===== src/rtl/sc_backg_pkg.sv =====
// Shared definitions for the background timer and the background FSM that drives it:
// state encodings, shift codes and default interval periods.
package sc_backg_pkg;

  typedef enum logic {
    ST_RUN     = 1'b0,
    ST_EXPIRED = 1'b1
  } sc_backg_state_t;

  localparam logic [1:0] SHIFT = 2'b10;
  localparam logic [1:0] HOLD  = 2'b11;

  localparam int unsigned PERIOD_L0_DEFAULT = 8000000;
  localparam int unsigned PERIOD_L1_DEFAULT = 6000000;
  localparam int unsigned PERIOD_L2_DEFAULT = 4000000;
  localparam int unsigned PERIOD_L3_DEFAULT = 2000000;

  function automatic int unsigned period_for_level(input logic [1:0] level,
                                                   input int unsigned p0,
                                                   input int unsigned p1,
                                                   input int unsigned p2,
                                                   input int unsigned p3);
    case (level)
      2'd0:    return p0;
      2'd1:    return p1;
      2'd2:    return p2;
      default: return p3;
    endcase
  endfunction

endpackage


===== src/rtl/sc_backg_upcounter.sv =====
// Interval counter: wraps to zero when it reaches the terminal value `last`,
// with a synchronous clear that overrides enable.
module sc_backg_upcounter #(
  parameter int unsigned DATAWIDTH = 24
) (
  input  logic                 SC_STATEMACHINEBACKG_CLOCK_50,
  input  logic                 SC_STATEMACHINEBACKG_RESET_InHigh,
  input  logic                 clear,
  input  logic                 enable,
  input  logic [DATAWIDTH-1:0] last,
  output logic [DATAWIDTH-1:0] cnt,
  output logic                 terminal
);

  // >= rather than == so a count left above a freshly shortened period still terminates.
  assign terminal = (cnt >= last);

  always_ff @(posedge SC_STATEMACHINEBACKG_CLOCK_50 or posedge SC_STATEMACHINEBACKG_RESET_InHigh) begin
    if (SC_STATEMACHINEBACKG_RESET_InHigh) begin
      cnt <= '0;
    end else if (clear) begin
      cnt <= '0;
    end else if (enable) begin
      cnt <= terminal ? '0 : cnt + DATAWIDTH'(1);
    end
  end

endmodule


===== src/rtl/sc_backg_timer.sv =====
// Background shift timer: counts upcount pulses against a level-selected period and
// holds T0 low until the background FSM acknowledges the shift.
module sc_backg_timer
  import sc_backg_pkg::*;
#(
  parameter int unsigned DATAWIDTH = 24,
  parameter int unsigned PERIOD_L0 = PERIOD_L0_DEFAULT,
  parameter int unsigned PERIOD_L1 = PERIOD_L1_DEFAULT,
  parameter int unsigned PERIOD_L2 = PERIOD_L2_DEFAULT,
  parameter int unsigned PERIOD_L3 = PERIOD_L3_DEFAULT
) (
  input  logic       SC_STATEMACHINEBACKG_CLOCK_50,
  input  logic       SC_STATEMACHINEBACKG_RESET_InHigh,
  input  logic       SC_BACKGTIMER_upcount_InLow,
  input  logic       SC_BACKGTIMER_clear_InLow,
  input  logic [1:0] SC_BACKGTIMER_shiftselection_InBus,
  input  logic [1:0] SC_BACKGTIMER_level_InBus,
  input  logic       SC_BACKGTIMER_pause_InLow,
  output logic       SC_BACKGTIMER_T0_OutLow,
  output logic [7:0] SC_BACKGTIMER_shiftCount_OutBus,
  output logic       SC_BACKGTIMER_state_OutBus
);

  sc_backg_state_t      state_q, state_d;
  logic [DATAWIDTH-1:0] period_q, period_sel, cnt;
  logic [7:0]           shift_count_q;
  logic                 clear_req, ack, ack_taken, count_en, terminal;

  // Handshake: SHIFT on shiftselection acts as valid; the timer is ready only while
  // EXPIRED, so a SHIFT seen in RUN is simply dropped and never queued.
  assign clear_req = ~SC_BACKGTIMER_clear_InLow;
  assign ack       = (SC_BACKGTIMER_shiftselection_InBus == SHIFT);
  assign ack_taken = (state_q == ST_EXPIRED) && ack;
  assign count_en  = (state_q == ST_RUN) && !SC_BACKGTIMER_upcount_InLow
                     && SC_BACKGTIMER_pause_InLow && !clear_req;

  assign period_sel = DATAWIDTH'(period_for_level(SC_BACKGTIMER_level_InBus,
                                                  PERIOD_L0, PERIOD_L1, PERIOD_L2, PERIOD_L3));

  sc_backg_upcounter #(.DATAWIDTH(DATAWIDTH)) u_upcounter (
    .SC_STATEMACHINEBACKG_CLOCK_50     (SC_STATEMACHINEBACKG_CLOCK_50),
    .SC_STATEMACHINEBACKG_RESET_InHigh (SC_STATEMACHINEBACKG_RESET_InHigh),
    .clear                             (clear_req),
    .enable                            (count_en),
    .last                              (period_q - DATAWIDTH'(1)),
    .cnt                               (cnt),
    .terminal                          (terminal)
  );

  always_comb begin
    state_d = state_q;
    if (clear_req) begin
      state_d = ST_RUN;
    end else begin
      case (state_q)
        ST_RUN:     if (count_en && terminal) state_d = ST_EXPIRED;
        ST_EXPIRED: if (ack) state_d = ST_RUN;
        default:    state_d = ST_RUN;
      endcase
    end
  end

  always_ff @(posedge SC_STATEMACHINEBACKG_CLOCK_50 or posedge SC_STATEMACHINEBACKG_RESET_InHigh) begin
    if (SC_STATEMACHINEBACKG_RESET_InHigh) begin
      state_q       <= ST_RUN;
      period_q      <= DATAWIDTH'(PERIOD_L0);
      shift_count_q <= '0;
    end else begin
      state_q <= state_d;
      if (clear_req || ack_taken) period_q <= period_sel;
      if (clear_req) shift_count_q <= '0;
      else if (ack_taken) shift_count_q <= shift_count_q + 8'd1;
    end
  end

  assign SC_BACKGTIMER_T0_OutLow         = (state_q != ST_EXPIRED);
  assign SC_BACKGTIMER_shiftCount_OutBus = shift_count_q;
  assign SC_BACKGTIMER_state_OutBus      = state_q;

endmodule


===== config.mk =====
export PLATFORM = ihp-sg13g2
export DESIGN_NAME = sc_backg_timer
export DESIGN_NICKNAME = d
export VERILOG_FILES = /design/src/rtl/sc_backg_pkg.sv /design/src/rtl/sc_backg_upcounter.sv /design/src/rtl/sc_backg_timer.sv
export SDC_FILE = /design/constraint.sdc
export NUM_CORES = 1
export LEC_CHECK = 0
export BUFFER_PORTS_ARGS = -buffer_cell sg13g2_buf_4
export CORE_MARGIN = 17
export CORE_UTILIZATION = 25
export DETAILED_ROUTE_END_ITERATION = 8
export SLEW_MARGIN = 0
export SYNTH_ARGS = -nofsm -noshare
export SYNTH_HDL_FRONTEND = slang
export SYNTH_SLANG_ARGS = --single-unit

===== constraint.sdc =====
create_clock -name SC_STATEMACHINEBACKG_CLOCK_50 -period 3.6 [get_ports SC_STATEMACHINEBACKG_CLOCK_50]
set_input_delay 0.54 -clock SC_STATEMACHINEBACKG_CLOCK_50 [delete_from_list [all_inputs] [get_ports SC_STATEMACHINEBACKG_CLOCK_50]]
set_output_delay 0.54 -clock SC_STATEMACHINEBACKG_CLOCK_50 [all_outputs]
set_load 0.02 [all_outputs]

===== ihp-sg13g2_excerpts/config.mk =====
# Excerpt of ihp-sg13g2/config.mk
# A value set with ?= is a default, which the design's own settings replace.
export DONT_USE_CELLS += \
sg13g2_lgcp_1 \
sg13g2_sighold \
sg13g2_slgcp_1 \
sg13g2_dfrbp_2
export IO_PLACER_V ?= Metal2
export IO_PLACER_H ?= Metal3
export CORE_MARGIN ?= 17.5
export PLACE_DENSITY ?= 0.65
export MIN_ROUTING_LAYER    ?= Metal2
export MAX_ROUTING_LAYER    ?= Metal5

===== ihp-sg13g2_excerpts/tech.lef =====
# Excerpt of ihp-sg13g2/lef/sg13g2_tech.lef
LAYER Metal1
  TYPE ROUTING ;
  DIRECTION HORIZONTAL ;
  PITCH 0.42 ;
  WIDTH 0.16 ;
END Metal1
LAYER Metal2
  TYPE ROUTING ;
  DIRECTION VERTICAL ;
  PITCH 0.48 ;
  WIDTH 0.20 ;
END Metal2
LAYER Metal3
  TYPE ROUTING ;
  DIRECTION HORIZONTAL ;
  PITCH 0.42 ;
  WIDTH 0.20 ;
END Metal3
LAYER Metal4
  TYPE ROUTING ;
  DIRECTION VERTICAL ;
  PITCH 0.48 ;
  WIDTH 0.20 ;
END Metal4
LAYER Metal5
  TYPE ROUTING ;
  DIRECTION HORIZONTAL ;
  PITCH 0.42 ;
  WIDTH 0.20 ;
END Metal5
# Excerpt of ihp-sg13g2/lef/sg13g2_stdcell.lef
SITE CoreSite
  CLASS CORE ;
  SIZE 0.48 BY 3.78 ;
END CoreSite

===== ihp-sg13g2_excerpts/setRC.tcl =====
# Excerpt of ihp-sg13g2/setRC.tcl
# Resistance in kohm and capacitance in pF, per um of wire. Final timing uses extracted values instead.
set_layer_rc -layer Metal2 -resistance 2.53519E-03 -capacitance 1.69121E-04
set_layer_rc -layer Metal3 -resistance 1.54329E-03 -capacitance 1.82832E-04
set_layer_rc -layer Metal4 -resistance 6.31424E-04 -capacitance 1.66454E-04
set_layer_rc -layer Metal5 -resistance 6.84051E-04 -capacitance 8.57431E-05
set_wire_rc -signal -resistance 2.07259E-03 -capacitance 1.73072E-04
set_wire_rc -clock -resistance 2.48603E-03 -capacitance 1.44812E-04

===== ihp-sg13g2_excerpts/cells.lib =====
/* Excerpt of the cell library that the flow read, with its values unchanged. It holds, for a
   selection of cell families, the type with the most total area after synthesis of the first run.
   Some cells of the worst setup path after layout of the first run are included. Some of that
   path's arcs have their delay table, with only the index points near the path's slews and loads.
   The other tables are samples, cut to their first index points. Other cells, attributes and tables
   are omitted. */
/* ihp-sg13g2/lib/sg13g2_stdcell_typ_1p20V_25C.lib */
library (sg13g2_stdcell_typ_1p20V_25C) {
  delay_model : table_lookup;
  capacitive_load_unit (1,pf);
  leakage_power_unit : "1pW";
  time_unit : "1ns";
  voltage_unit : "1V";
  nom_temperature : 25;
  nom_voltage : 1.2;
  operating_conditions (sg13g2_stdcell_typ_1p20V_25C) {
    process : 1;
    temperature : 25;
    voltage : 1.2;
  }
  lu_table_template (TIMING_DELAY_7x7ds1) {
    variable_1 : input_net_transition;
    variable_2 : total_output_net_capacitance;
  }
  power_lut_template (passive_POWER_7x1ds1) {
    variable_1 : input_transition_time;
  }
  cell (sg13g2_a21oi_1) {
    area : 9.072;
    pin (Y) {
      direction : "output";
      function : "!((A1*A2)+B1)";
      timing () {
        related_pin : "A1";
        timing_sense : negative_unate;
        timing_type : combinational;
        cell_fall (TIMING_DELAY_7x7ds1) {
          index_1 ("0.0186, 0.0966, 0.174");
          index_2 ("0.001, 0.0234");
          values ( \
            "0.0394872, 0.134277", \
            "0.0686326, 0.176287", \
            "0.0868663, 0.213236" \
          );
        }
      }
    }
    pin (A1) {
      direction : "input";
      capacitance : 0.00301392;
    }
    pin (A2) {
      direction : "input";
      capacitance : 0.00304949;
    }
    pin (B1) {
      direction : "input";
      capacitance : 0.00287829;
    }
  }
  cell (sg13g2_buf_1) {
    area : 7.2576;
    pin (X) {
      direction : "output";
      function : "A";
      timing () {
        related_pin : "A";
        timing_sense : positive_unate;
        timing_type : combinational;
        cell_fall (TIMING_DELAY_7x7ds1) {
          index_1 ("0.0186, 0.0966, 0.174");
          index_2 ("0.0234, 0.039, 0.0648");
          values ( \
            "0.107891, 0.142774, 0.200168", \
            "0.142136, 0.177085, 0.234525", \
            "0.163464, 0.198522, 0.256115" \
          );
        }
      }
    }
    pin (A) {
      direction : "input";
      capacitance : 0.00226339;
    }
  }
  cell (sg13g2_dfrbpq_1) {
    area : 48.9888;
    cell_leakage_power : 510.516;
    pin (Q) {
      direction : "output";
      function : "IQ";
    }
    pin (CLK) {
      direction : "input";
      capacitance : 0.00276968;
      internal_power () {
        rise_power (passive_POWER_7x1ds1) {
          index_1 ("0.0186, 0.0966");
          values ( \
            "0.0110468, 0.0106605" \
          );
        }
      }
    }
    pin (D) {
      direction : "input";
      capacitance : 0.00141962;
    }
    pin (RESET_B) {
      direction : "input";
      capacitance : 0.00508666;
    }
    ff (IQ,IQN) {
      clear : "RESET_B'";
      clocked_on : "CLK";
      next_state : "D";
    }
  }
  cell (sg13g2_nand3_1) {
    area : 9.072;
    cell_leakage_power : 87.1848;
    pin (Y) {
      direction : "output";
      function : "!(A*B*C)";
    }
    pin (A) {
      direction : "input";
      capacitance : 0.00287977;
    }
    pin (B) {
      direction : "input";
      capacitance : 0.00300949;
    }
    pin (C) {
      direction : "input";
      capacitance : 0.00297917;
    }
  }
  cell (sg13g2_nor4_1) {
    area : 10.8864;
    pin (Y) {
      direction : "output";
      function : "!(A+B+C+D)";
      timing () {
        related_pin : "A";
        timing_sense : negative_unate;
        timing_type : combinational;
        cell_rise (TIMING_DELAY_7x7ds1) {
          index_1 ("0.0186, 0.0966, 0.174");
          index_2 ("0.001, 0.0234, 0.039");
          values ( \
            "0.11587, 0.382602, 0.56597", \
            "0.141161, 0.408673, 0.592505", \
            "0.158012, 0.427982, 0.612178" \
          );
        }
      }
    }
    pin (A) {
      direction : "input";
      capacitance : 0.00298675;
    }
    pin (B) {
      direction : "input";
      capacitance : 0.003003;
    }
    pin (C) {
      direction : "input";
      capacitance : 0.00297233;
    }
    pin (D) {
      direction : "input";
      capacitance : 0.00283259;
    }
  }
  cell (sg13g2_o21ai_1) {
    area : 9.072;
    pin (Y) {
      direction : "output";
      function : "!((A1+A2)*B1)";
      timing () {
        related_pin : "A1";
        timing_sense : negative_unate;
        timing_type : combinational;
        cell_rise (TIMING_DELAY_7x7ds1) {
          index_1 ("0.0186, 0.0966");
          index_2 ("0.001, 0.0234");
          values ( \
            "0.0668415, 0.223627", \
            "0.0953483, 0.256032" \
          );
        }
      }
    }
    pin (A1) {
      direction : "input";
      capacitance : 0.00337155;
    }
    pin (A2) {
      direction : "input";
      capacitance : 0.0033406;
    }
    pin (B1) {
      direction : "input";
      capacitance : 0.00320963;
    }
  }
  cell (sg13g2_xor2_1) {
    area : 14.5152;
    cell_leakage_power : 184.817;
    pin (X) {
      direction : "output";
      function : "(A^B)";
    }
    pin (A) {
      direction : "input";
      capacitance : 0.00574527;
    }
    pin (B) {
      direction : "input";
      capacitance : 0.00513561;
    }
  }
}

### Word-level counts from Yosys, hierarchy flattened

Cells that the tools add are included.

| storage, ports and cells | value |
|---|---|
| output and inout port bits | 10 |
| input port bits | 9 |
| register bits after elaboration | 57 |

| cells by class | value |
|---|---|
| magnitude comparators | 1 |
| bitwise gates (word level) | 2 |
| $add $sub $neg | 3 |
| reduce and logical (&&, ||, !) cells | 8 |
| eq/ne operators | 5 |
| mux-type cells | 10 |

Operators with widths:

| operator | number |
|---|---|
| $mux W24 | 3 |
| $pmux W23 S3 | 1 |
| $add A24 B1 Y24 const B | 1 |
| $ge A24 B24 Y1 | 1 |
| $sub A24 B1 Y24 const B | 1 |
| $mux W8 | 2 |
| $add A8 B1 Y8 const B | 1 |
| $logic_and A1 B1 Y1 | 5 |
| $eq A2 B2 Y1 const B | 2 |
| $ne A2 B1 Y1 const B | 2 |
| $mux W1 | 3 |
| $eq A2 B1 Y1 const B | 1 |
| $logic_not A2 Y1 | 1 |
| $not A1 Y1 | 2 |
| $pmux W1 S2 | 1 |
| $logic_not A1 Y1 | 1 |
| $logic_or A1 B1 Y1 | 1 |

### Logic depth before layout (Yosys ltp)

Gate-level depths: netlist of the first run.

| depth | value |
|---|---|
| depth in word-level cells | 8 |
| depth in mapped cells | 9 |

### Cells and area by module

Synthesis of the first run repeated with hierarchy kept, for this count alone.

| second synthesis, totals | value |
|---|---|
| cell total of the unflattened synthesis | 457 |
| area, all modules | 5825.8 um^2 |

Modules (own cells, without submodules):

| module | seq. area each (um^2) | times used | cells an instance | area an instance (um^2) |
|---|---|---|---|---|
| sc_backg_upcounter | 1175.7 | 1 | 367 | 4350.7 |
| sc_backg_timer | 783.8 | 1 | 90 | 1475.1 |

### Worst setup path after synthesis of the first run

No wires, ideal clock.

| path | value |
|---|---|
| path kind | input port to flip-flop |
| start | in SC_BACKGTIMER_pause_InLow |
| end | reg u_upcounter.cnt[16] |
| path buffers | 0 |
| library setup time | 0.126 ns |
| path slack | 2.003 ns |
| arrival | 1.470 ns |
| stages | 7 |
| cell sequence | nand2b_1 -> o21ai_1 -> nand4_1 -> nor4_2 -> nand3_1 -> xor2_1 -> nor3_2 |

| on the way | value |
|---|---|
| word-level cells in the longest chain between the ends | 3 |

Ends and longest elaborated chain:

| what | RTL line | text |
|---|---|---|
| start, declared | sc_backg_timer.sv:18 | `input logic SC_BACKGTIMER_pause_InLow,` |
| $logic_and A1 B1 Y1 (2 in series) | sc_backg_timer.sv:35 | `&& SC_BACKGTIMER_pause_InLow && !clear_req;` |
| $ne A2 B1 Y1 (no line) | - |  |
| end signal, assigned | sc_backg_upcounter.sv:24 | `cnt <= terminal ? '0 : cnt + DATAWIDTH'(1);` |
| end, declared | sc_backg_upcounter.sv:11 | `output logic [DATAWIDTH-1:0] cnt,` |

No other way between the ends.
A chain may end at the register's enable or synchronous reset.

### Worst setup path in the final report of the first run

| path | value |
|---|---|
| start | reg period_q[15] |
| end | reg u_upcounter.cnt[21] |

| on the way | value |
|---|---|
| word-level cells in the longest chain between the ends | 5 |

Ends and longest elaborated chain:

| what | RTL line | text |
|---|---|---|
| start, declared | sc_backg_timer.sv:25 | `logic [DATAWIDTH-1:0] period_q, period_sel, cnt;` |
| start signal, assigned | sc_backg_timer.sv:66 | `period_q <= DATAWIDTH'(PERIOD_L0);` |
| start signal, assigned | sc_backg_timer.sv:70 | `if (clear_req \|\| ack_taken) period_q <= period_sel;` |
| $sub A24 B1 Y24 | sc_backg_timer.sv:45 | `.last (period_q - DATAWIDTH'(1)),` |
| $ge A24 B24 Y1 | sc_backg_upcounter.sv:16 | `assign terminal = (cnt >= last);` |
| $mux W24 | sc_backg_upcounter.sv:24 |  |
| $mux W24 | sc_backg_upcounter.sv:23 | `end else if (enable) begin` |
| $mux W24 | sc_backg_upcounter.sv:21 | `end else if (clear) begin` |

No other way between the ends. The select of a mux whose other input is x is not followed.

### Use of the excerpt's cells after synthesis of the first run

Instances and area:

| cell type | number | area (um^2) |
|---|---|---|
| dfrbpq_1 | 39 | 1910.6 |
| xor2_1 | 17 | 246.8 |
| nand3_1 | 22 | 199.6 |
| o21ai_1 | 18 | 163.3 |
| a21oi_1 | 12 | 108.9 |
| nor4_1 | 6 | 65.3 |
| buf_1 | 4 | 29.0 |
| types not in the excerpt (25) | 168 | 1596.5 |
| all cells | 286 | 4319.9 |

### Cell delays on the worst setup path of the routed design of the first run

Extracted parasitics: loads include the wires, and delays are computed at the effective capacitance, not at the whole load.

| start of the path | value |
|---|---|
| path kind | flip-flop to flip-flop |
| clock arrival at the launching flip-flop | 0.2236 ns |

Arcs:

| cell type | arc | transitions | wire delay to the input (ns) | input slew (ns) | fanout | output load (pF) | cell delay (ns) | output arrival (ns) |
|---|---|---|---|---|---|---|---|---|
| dfrbpq_1 | CLK to Q | rise to rise | 0.0000 | 0.0382 | 3 | 0.0119 | 0.1976 | 0.4211 |
| buf_1 | A to X | rise to rise | 0.0002 | 0.0575 | 8 | 0.0422 | 0.1840 | 0.6052 |
| nor2b_1 | A to Y | rise to fall | 0.0009 | 0.1769 | 3 | 0.0129 | 0.1079 | 0.7140 |
| o21ai_1 | A1 to Y | fall to rise | 0.0001 | 0.0777 | 1 | 0.0060 | 0.1243 | 0.8384 |
| a21oi_1 | A1 to Y | rise to fall | 0.0001 | 0.0963 | 1 | 0.0041 | 0.0832 | 0.9217 |
| nor4_1 | A to Y | fall to rise | 0.0000 | 0.0560 | 2 | 0.0156 | 0.3019 | 1.2236 |
| a21o_1 | A1 to X | rise to rise | 0.0004 | 0.3098 | 5 | 0.0247 | 0.2514 | 1.4754 |
| a21oi_2 | A2 to Y | rise to fall | 0.0003 | 0.1112 | 4 | 0.0197 | 0.1166 | 1.5924 |
| buf_1 | A to X | fall to fall | 0.0002 | 0.1064 | 7 | 0.0282 | 0.1554 | 1.7480 |
| buf_1 | A to X | fall to fall | 0.0001 | 0.0935 | 8 | 0.0412 | 0.1799 | 1.9280 |
| nor3_1 | B to Y | fall to rise | 0.0014 | 0.1329 | 1 | 0.0035 | 0.1273 | 2.0567 |

| end of the path | value |
|---|---|
| arrival | 2.0568 ns |
| required time | 3.6910 ns |
| path slack | 1.6342 ns |

==> impl_metrics.ini, run 1 <==
[clock_network]
ctsHoldBuffers = 0
cts_buffers = 9
postCtsSetupBuffers = 0
htree_levels = 3
clk_pin_slew_ns = 0.04
clk-insertion-delay-late_ns = 0.23
cts_tree = done
ctsResizeCount = 0
clockBufferDepth = 2
cts_root_buf = buf_4
clock-sinks = 39

[timing]
slew_viol_final = 0
fin_skew_ns = 0.00666
worst_pin_slew_ns = 0.319
hold_viol = 0
rsz0062_at_grt = false
setup_violations = 0
fin_crit_sh_pct = 54.6
drv_fanout = 0
min_period_ns = 1.97
fmax_mhz = 509
relSlewSlack_pct = 87.3
tns_ns = 0

[detailed_routing]
wl_per_cell_um = 23.2
dr.pass1.iters = 4
drtIter0Drc = 95
dr_total_vias = 2038
drt.antenna.violating_nets = 0
via_per_inst = 6.33
drc = 0
drt_wl_total_um = 7480

[run_status]
status = completed

[place]
placedInstanceArea_mm2 = 0.00459
place_congestion = 0.491
dp_hpwl_um = 5890
dp_cells = 312
port_buffers = 18

[yosys]
postSynthAreaPerCell_um2 = 15.1
ys_ff_latch = 39
synth-xor-area-share_pct = 9.41
synth_compound_area_share_pct = 9.82
synth_comb_area_leader = simple AND/OR/NAND/NOR gates
yosys.area_share.simple_pct = 29.9
syn_area_mm2 = 0.00432
muxShareOfSynthArea_pct = 0.840
synth_seq_area_share_pct = 44.2
ys_warn_count = 1
syn_inst = 286
netlist-cell-type-count = 32
synth_fp_nets = 295

[floorplan]
fp.dieH_um = 165
die_w_um = 165
fp-row-count = 34
io_pins = 19
core-area_mm2 = 0.0168
tapCellCount = 0
die_area_mm2 = 0.0274
start_util_pct = 25.7

[global_route]
grt.overflow.total = 0
grt_max_degree = 9
grt_pass1_wl_um = 12600
antenna_found_initial = 0
track_usage_pct = 4.02
grt_pass1_vias = 2092

[setup_path]
end_kind = register
r2r_start = period_q[15]
cp_max_fo = 8
critPathKind = register to register
critPathLaunchType = register
crit_arrival_ns = 2.06
critPathLaunch = period_q[15]
required_ns = 3.69

[min_path]
min_path_type = register to register
hold_start = period_q[18]

[finish]
regArea_mm2 = 0.00191
fin_area_mm2 = 0.00472
fin_cells = 322
multi_input_area_mm2 = 0.00216
mostFrequentLayoutCells = dfrbpq_1, buf_4, nand2_1, nand3_1, nor3_1
drive_gt1_share_pct = 9.94
final_common_cell = dfrbpq_1
nFillCells = 1150
n_antenna_cell = 0
nets = 332
area_delta_synth_final_pct = 9.32

[pwr]
irDropWorstVdd_mv = 2.17
power_density_mw_per_mm2 = 178
finalPower_mw = 0.840
p_leak_nw = 771

[job]
cap_violations = 0
-- power by group --
part           internal, mW  switching (mW)
logic                0.0201          0.0324
clock network        0.0923          0.0942
registers             0.594         0.00612
total                 0.706           0.133
-- cells by family (layout without fill, tap and decap cells) --
family,count (synthesis),after routing
xor+xnor,28,28
flops,39,39
simple gates,143,143
buf+inv,32,68
compound gates,42,42
mux,2,2
-- metrics by stage --
step / util [%] / setup slack (ns) / hold WS (ns)
after floorplan: - / 2.00 / 0.297
after global placement: 27.2 / 1.74 / 0.325
after detailed placement: 27.2 / 1.66 / 0.328
after CTS: 28.0 / 1.65 / 0.337
after global routing: 28.0 / 1.42 / 0.357
final: 28.0 / 1.63 / 0.334
-- cell type report --
class                   count  share of cell area [%]
clock buffers               9                    2.77
clock inverters             1                   0.115
inverters                  19                    2.19
multi-input cells         215                    45.7
flip-flops and latches     39                    40.5
repair buffers             39                    8.76
-- worst max-delay path, stage by stage, from the launching register on --
cell,delay [ns]
dfrbpq_1,0.20
buf_1,0.18
nor2b_1,0.11
o21ai_1,0.12
a21oi_1,0.08
nor4_1,0.30
a21o_1,0.25
a21oi_2,0.12
buf_1,0.16
buf_1,0.18
nor3_1,0.13
-- registers in the layout (all words and copies together) (netlist names) --
| register | cells |
|---|---|
| u_upcounter.cnt | 23 |
| SC_BACKGTIMER_shiftCount_OutBus | 8 |
| period_q | 7 |
| SC_BACKGTIMER_state_OutBus | 1 |
-- layer usage --
layer | track usage (%) | wire (µm) | vias to the layer above
Metal5 | 0 | 0 | -
Metal4 | 0 | 217 | 0
Metal3 | 6.97 | 3510 | 43
Metal2 | 9.37 | 3750 | 902
Metal1 | - | - | 1093
-- synthesized netlist by cell type --
cell / count / area (µm²)
buf_8: 1 / 23.6
buf_4: 3 / 43.5
mux2_1: 2 / 36.3
dlygate4sd2_1: 1 / 14.5
nand4_1: 14 / 152
inv_1: 19 / 103
and2_1: 9 / 81.6
nor3_1: 22 / 200
a21oi_1: 12 / 109
a221oi_1: 3 / 43.5
nand2_1: 26 / 189
buf_1: 4 / 29.0
nand3_1: 22 / 200
nor2b_1: 7 / 63.5
nand3b_1: 1 / 12.7
a21o_1: 4 / 50.8
a22oi_1: 4 / 43.4
or4_1: 1 / 14.5
buf_2: 4 / 36.3
or2_1: 3 / 27.2
nand2b_1: 7 / 63.5
xor2_1: 17 / 247
a21oi_2: 1 / 14.5
nor2_2: 2 / 21.8
nor4_1: 6 / 65.3
o21ai_1: 18 / 163
and3_1: 2 / 25.4
nor4_2: 1 / 21.8
xnor2_1: 11 / 160
dfrbpq_1: 39 / 1910
nor3_2: 1 / 16.3
nor2_1: 19 / 138
-- worst paths after layout --
| check | to | slack, ns | depth (start not counted) |
|---|---|---|---|
| hold reg to reg | period_q[18] | 0.33 | 2 |
| max in group asynchronous | u_upcounter.cnt[3] | 2.46 | 4 |
| setup / recovery | u_upcounter.cnt[21] | 1.63 | 10 |
| min in group asynchronous | u_upcounter.cnt[18] | 0.61 | 2 |
| hold / removal | period_q[18] | 0.33 | 2 |
| setup reg to reg | u_upcounter.cnt[21] | 1.63 | 10 |
Note: power is estimated with default switching activity, not from simulation.
==> run 2: changes to the inputs <==
- clock period: 3.6 -> 1.6 ns (I/O delays scaled with it)
==> run 2 against run 1 <==
- sequential share of layout area is 1.3 points lower
- non-clock buffer count is 12 higher
- global-route usage is 0.070 points higher
- design area is 3.5% higher
- via count is 2.3% higher
- core utilization is 0.97 points higher
- maximum frequency is 33% higher
- critical path depth is 1 lower
- sequential cell count stayed put
- cell count is 3.7% higher
- first-iteration DRC count is 16% higher
- largest cell class unchanged
- largest power group unchanged
==> impl_metrics.ini, run 2 (synthesis results as in run 1) <==
[global_route]
grt_pass1_wl_um = 12600
antenna_found_initial = 0
grt.overflow.total = 0
grt_pass1_vias = 2132
track_usage_pct = 4.09
grt_max_degree = 9

[setup_path]
critPathKind = register to register
critPathLaunchType = register
cpPeakStageDelay_ns = 0.24
crit_path_top_delay_cell = nor3_1
end_kind = register
required_ns = 1.70
cp_cell_sequence = nand4_1 -> buf_1 -> nor2_2 -> nand4_1 -> buf_1 -> nor3_1 -> nand2_1 -> xor2_1 -> nor3_1
crit_arrival_ns = 1.57
cp_max_fo = 6

[place]
place_congestion = 0.495
port_buffers = 18
dp_hpwl_um = 5990
dp_cells = 323
pre_cts_slack_ns = 0.00870
placedInstanceArea_mm2 = 0.00471

[clock_network]
cts_buffers = 9
cts_root_buf = buf_4
clock-sinks = 39
clk_pin_slew_ns = 0.04
clockBufferDepth = 2
clk-insertion-delay-late_ns = 0.23
cts_tree = done
htree_levels = 3

[detailed_routing]
dr.pass1.iters = 4
route.metal3.wl_um = 3570
dr_total_vias = 2084
wl_per_cell_um = 22.8
drtIter0Drc = 110
drt.antenna.violating_nets = 0
via_per_inst = 6.24
drt_wl_total_um = 7610
metal2Wirelength_um = 3860
wl_metal4_um = 175
drc = 0

[finish]
fin_area_mm2 = 0.00489
nFillCells = 1135
drive_gt1_share_pct = 13.8
largest-register = u_upcounter.cnt
n_antenna_cell = 0
largest_reg_flops = 23
final_common_cell = dfrbpq_1
fin_cells = 334
area_delta_synth_final_pct = 13.1
mostFrequentLayoutCells = dfrbpq_1, buf_4, nand2_1, buf_1
nets = 344

[timing]
hold_viol = 0
fin_crit_sh_pct = 92.3
setup_violations = 0
rsz0062_at_grt = true
fin_skew_ns = 0.00602
min_period_ns = 1.48
setup_slack_ns = 0.124
relSlewSlack_pct = 90.1
worst_pin_slew_ns = 0.247
slew_viol_final = 0
drv_fanout = 0
fmax_mhz = 677

[floorplan]
core-area_mm2 = 0.0168
fp-row-count = 34
start_util_pct = 25.7
tapCellCount = 0
die_area_mm2 = 0.0274
fp.dieH_um = 165
die_w_um = 165
io_pins = 19

[run_status]
status = completed

[job]
cap_violations = 0

[pwr]
p_leak_nw = 766
power_density_mw_per_mm2 = 390
irDropWorstVdd_mv = 3.31

[min_path]
min_path_type = input port to register
-- run 2: path summary, 6_finish.rpt --
kind,start,to,slack (ns),cells past startpoint
min in group asynchronous,SC_STATEMACHINEBACKG_RESET_InHigh,u_upcounter.cnt[17],0.33,2
worst max register to register,u_upcounter.cnt[3],u_upcounter.cnt[22],0.12,9
max in group asynchronous,SC_STATEMACHINEBACKG_RESET_InHigh,u_upcounter.cnt[11],0.85,4
worst min register to register,period_q[21],period_q[21],0.34,2
worst max-delay path,u_upcounter.cnt[3],u_upcounter.cnt[22],0.12,9
worst min-delay path,SC_BACKGTIMER_level_InBus[1],period_q[18],0.21,3
-- run 2: power breakdown --
group | switching [mW] | internal [mW]
logic | 0.0732 | 0.0497
registers | 0.0160 | 1.34
clock network | 0.219 | 0.208
-- run 2: area by class of cell --
cell class,count,area [µm²],share of cell area (%)
Timing Repair Buffer,51,548,11.2
Inverter,19,103,2.12
Sequential cell,39,1910,39.1
Clock inverter,1,5.44,0.111
Clock buffer,9,131,2.67
Multi-Input combinational cell,215,2190,44.7
-- run 2: what timing repair did --
item,4_1_cts,5_1_grt
pin swaps,0,2
resized for setup,1,7
hold buffers,0,0
setup buffers,0,1
endpoints found under the setup margin,1,16
-- run 2: metrics by stage --
step / TNS (ns) / power [mW] / utilization, % / hold WS (ns)
2_1_floorplan: 0 / 1.45 / - / 0.297
3_3_place_gp: 0 / 1.49 / 27.9 / 0.324
3_5_place_dp: 0 / 1.49 / 27.9 / 0.325
4_1_cts: 0 / 1.91 / 28.8 / 0.190
5_1_grt: -0.00206 / 1.97 / 29.0 / 0.178
6_report: 0 / 1.90 / 29.0 / 0.206
-- run 2: critical path, delay by kind of cell, from the launching register on --
| kind | cells | cell delay [ns] |
|---|---|---|
| xor gates and xnor gates | 1 | 0.11 |
| DFF | 1 | 0.23 |
| buffers and inverters | 2 | 0.25 |
| and+or+nand+nor | 6 | 0.75 |
-- run 2: layer usage --
layer	global-route usage [%]	share of wire (%)
Metal5	0	0
Metal4	0	2.3
Metal3	6.86	47
Metal2	9.83	51
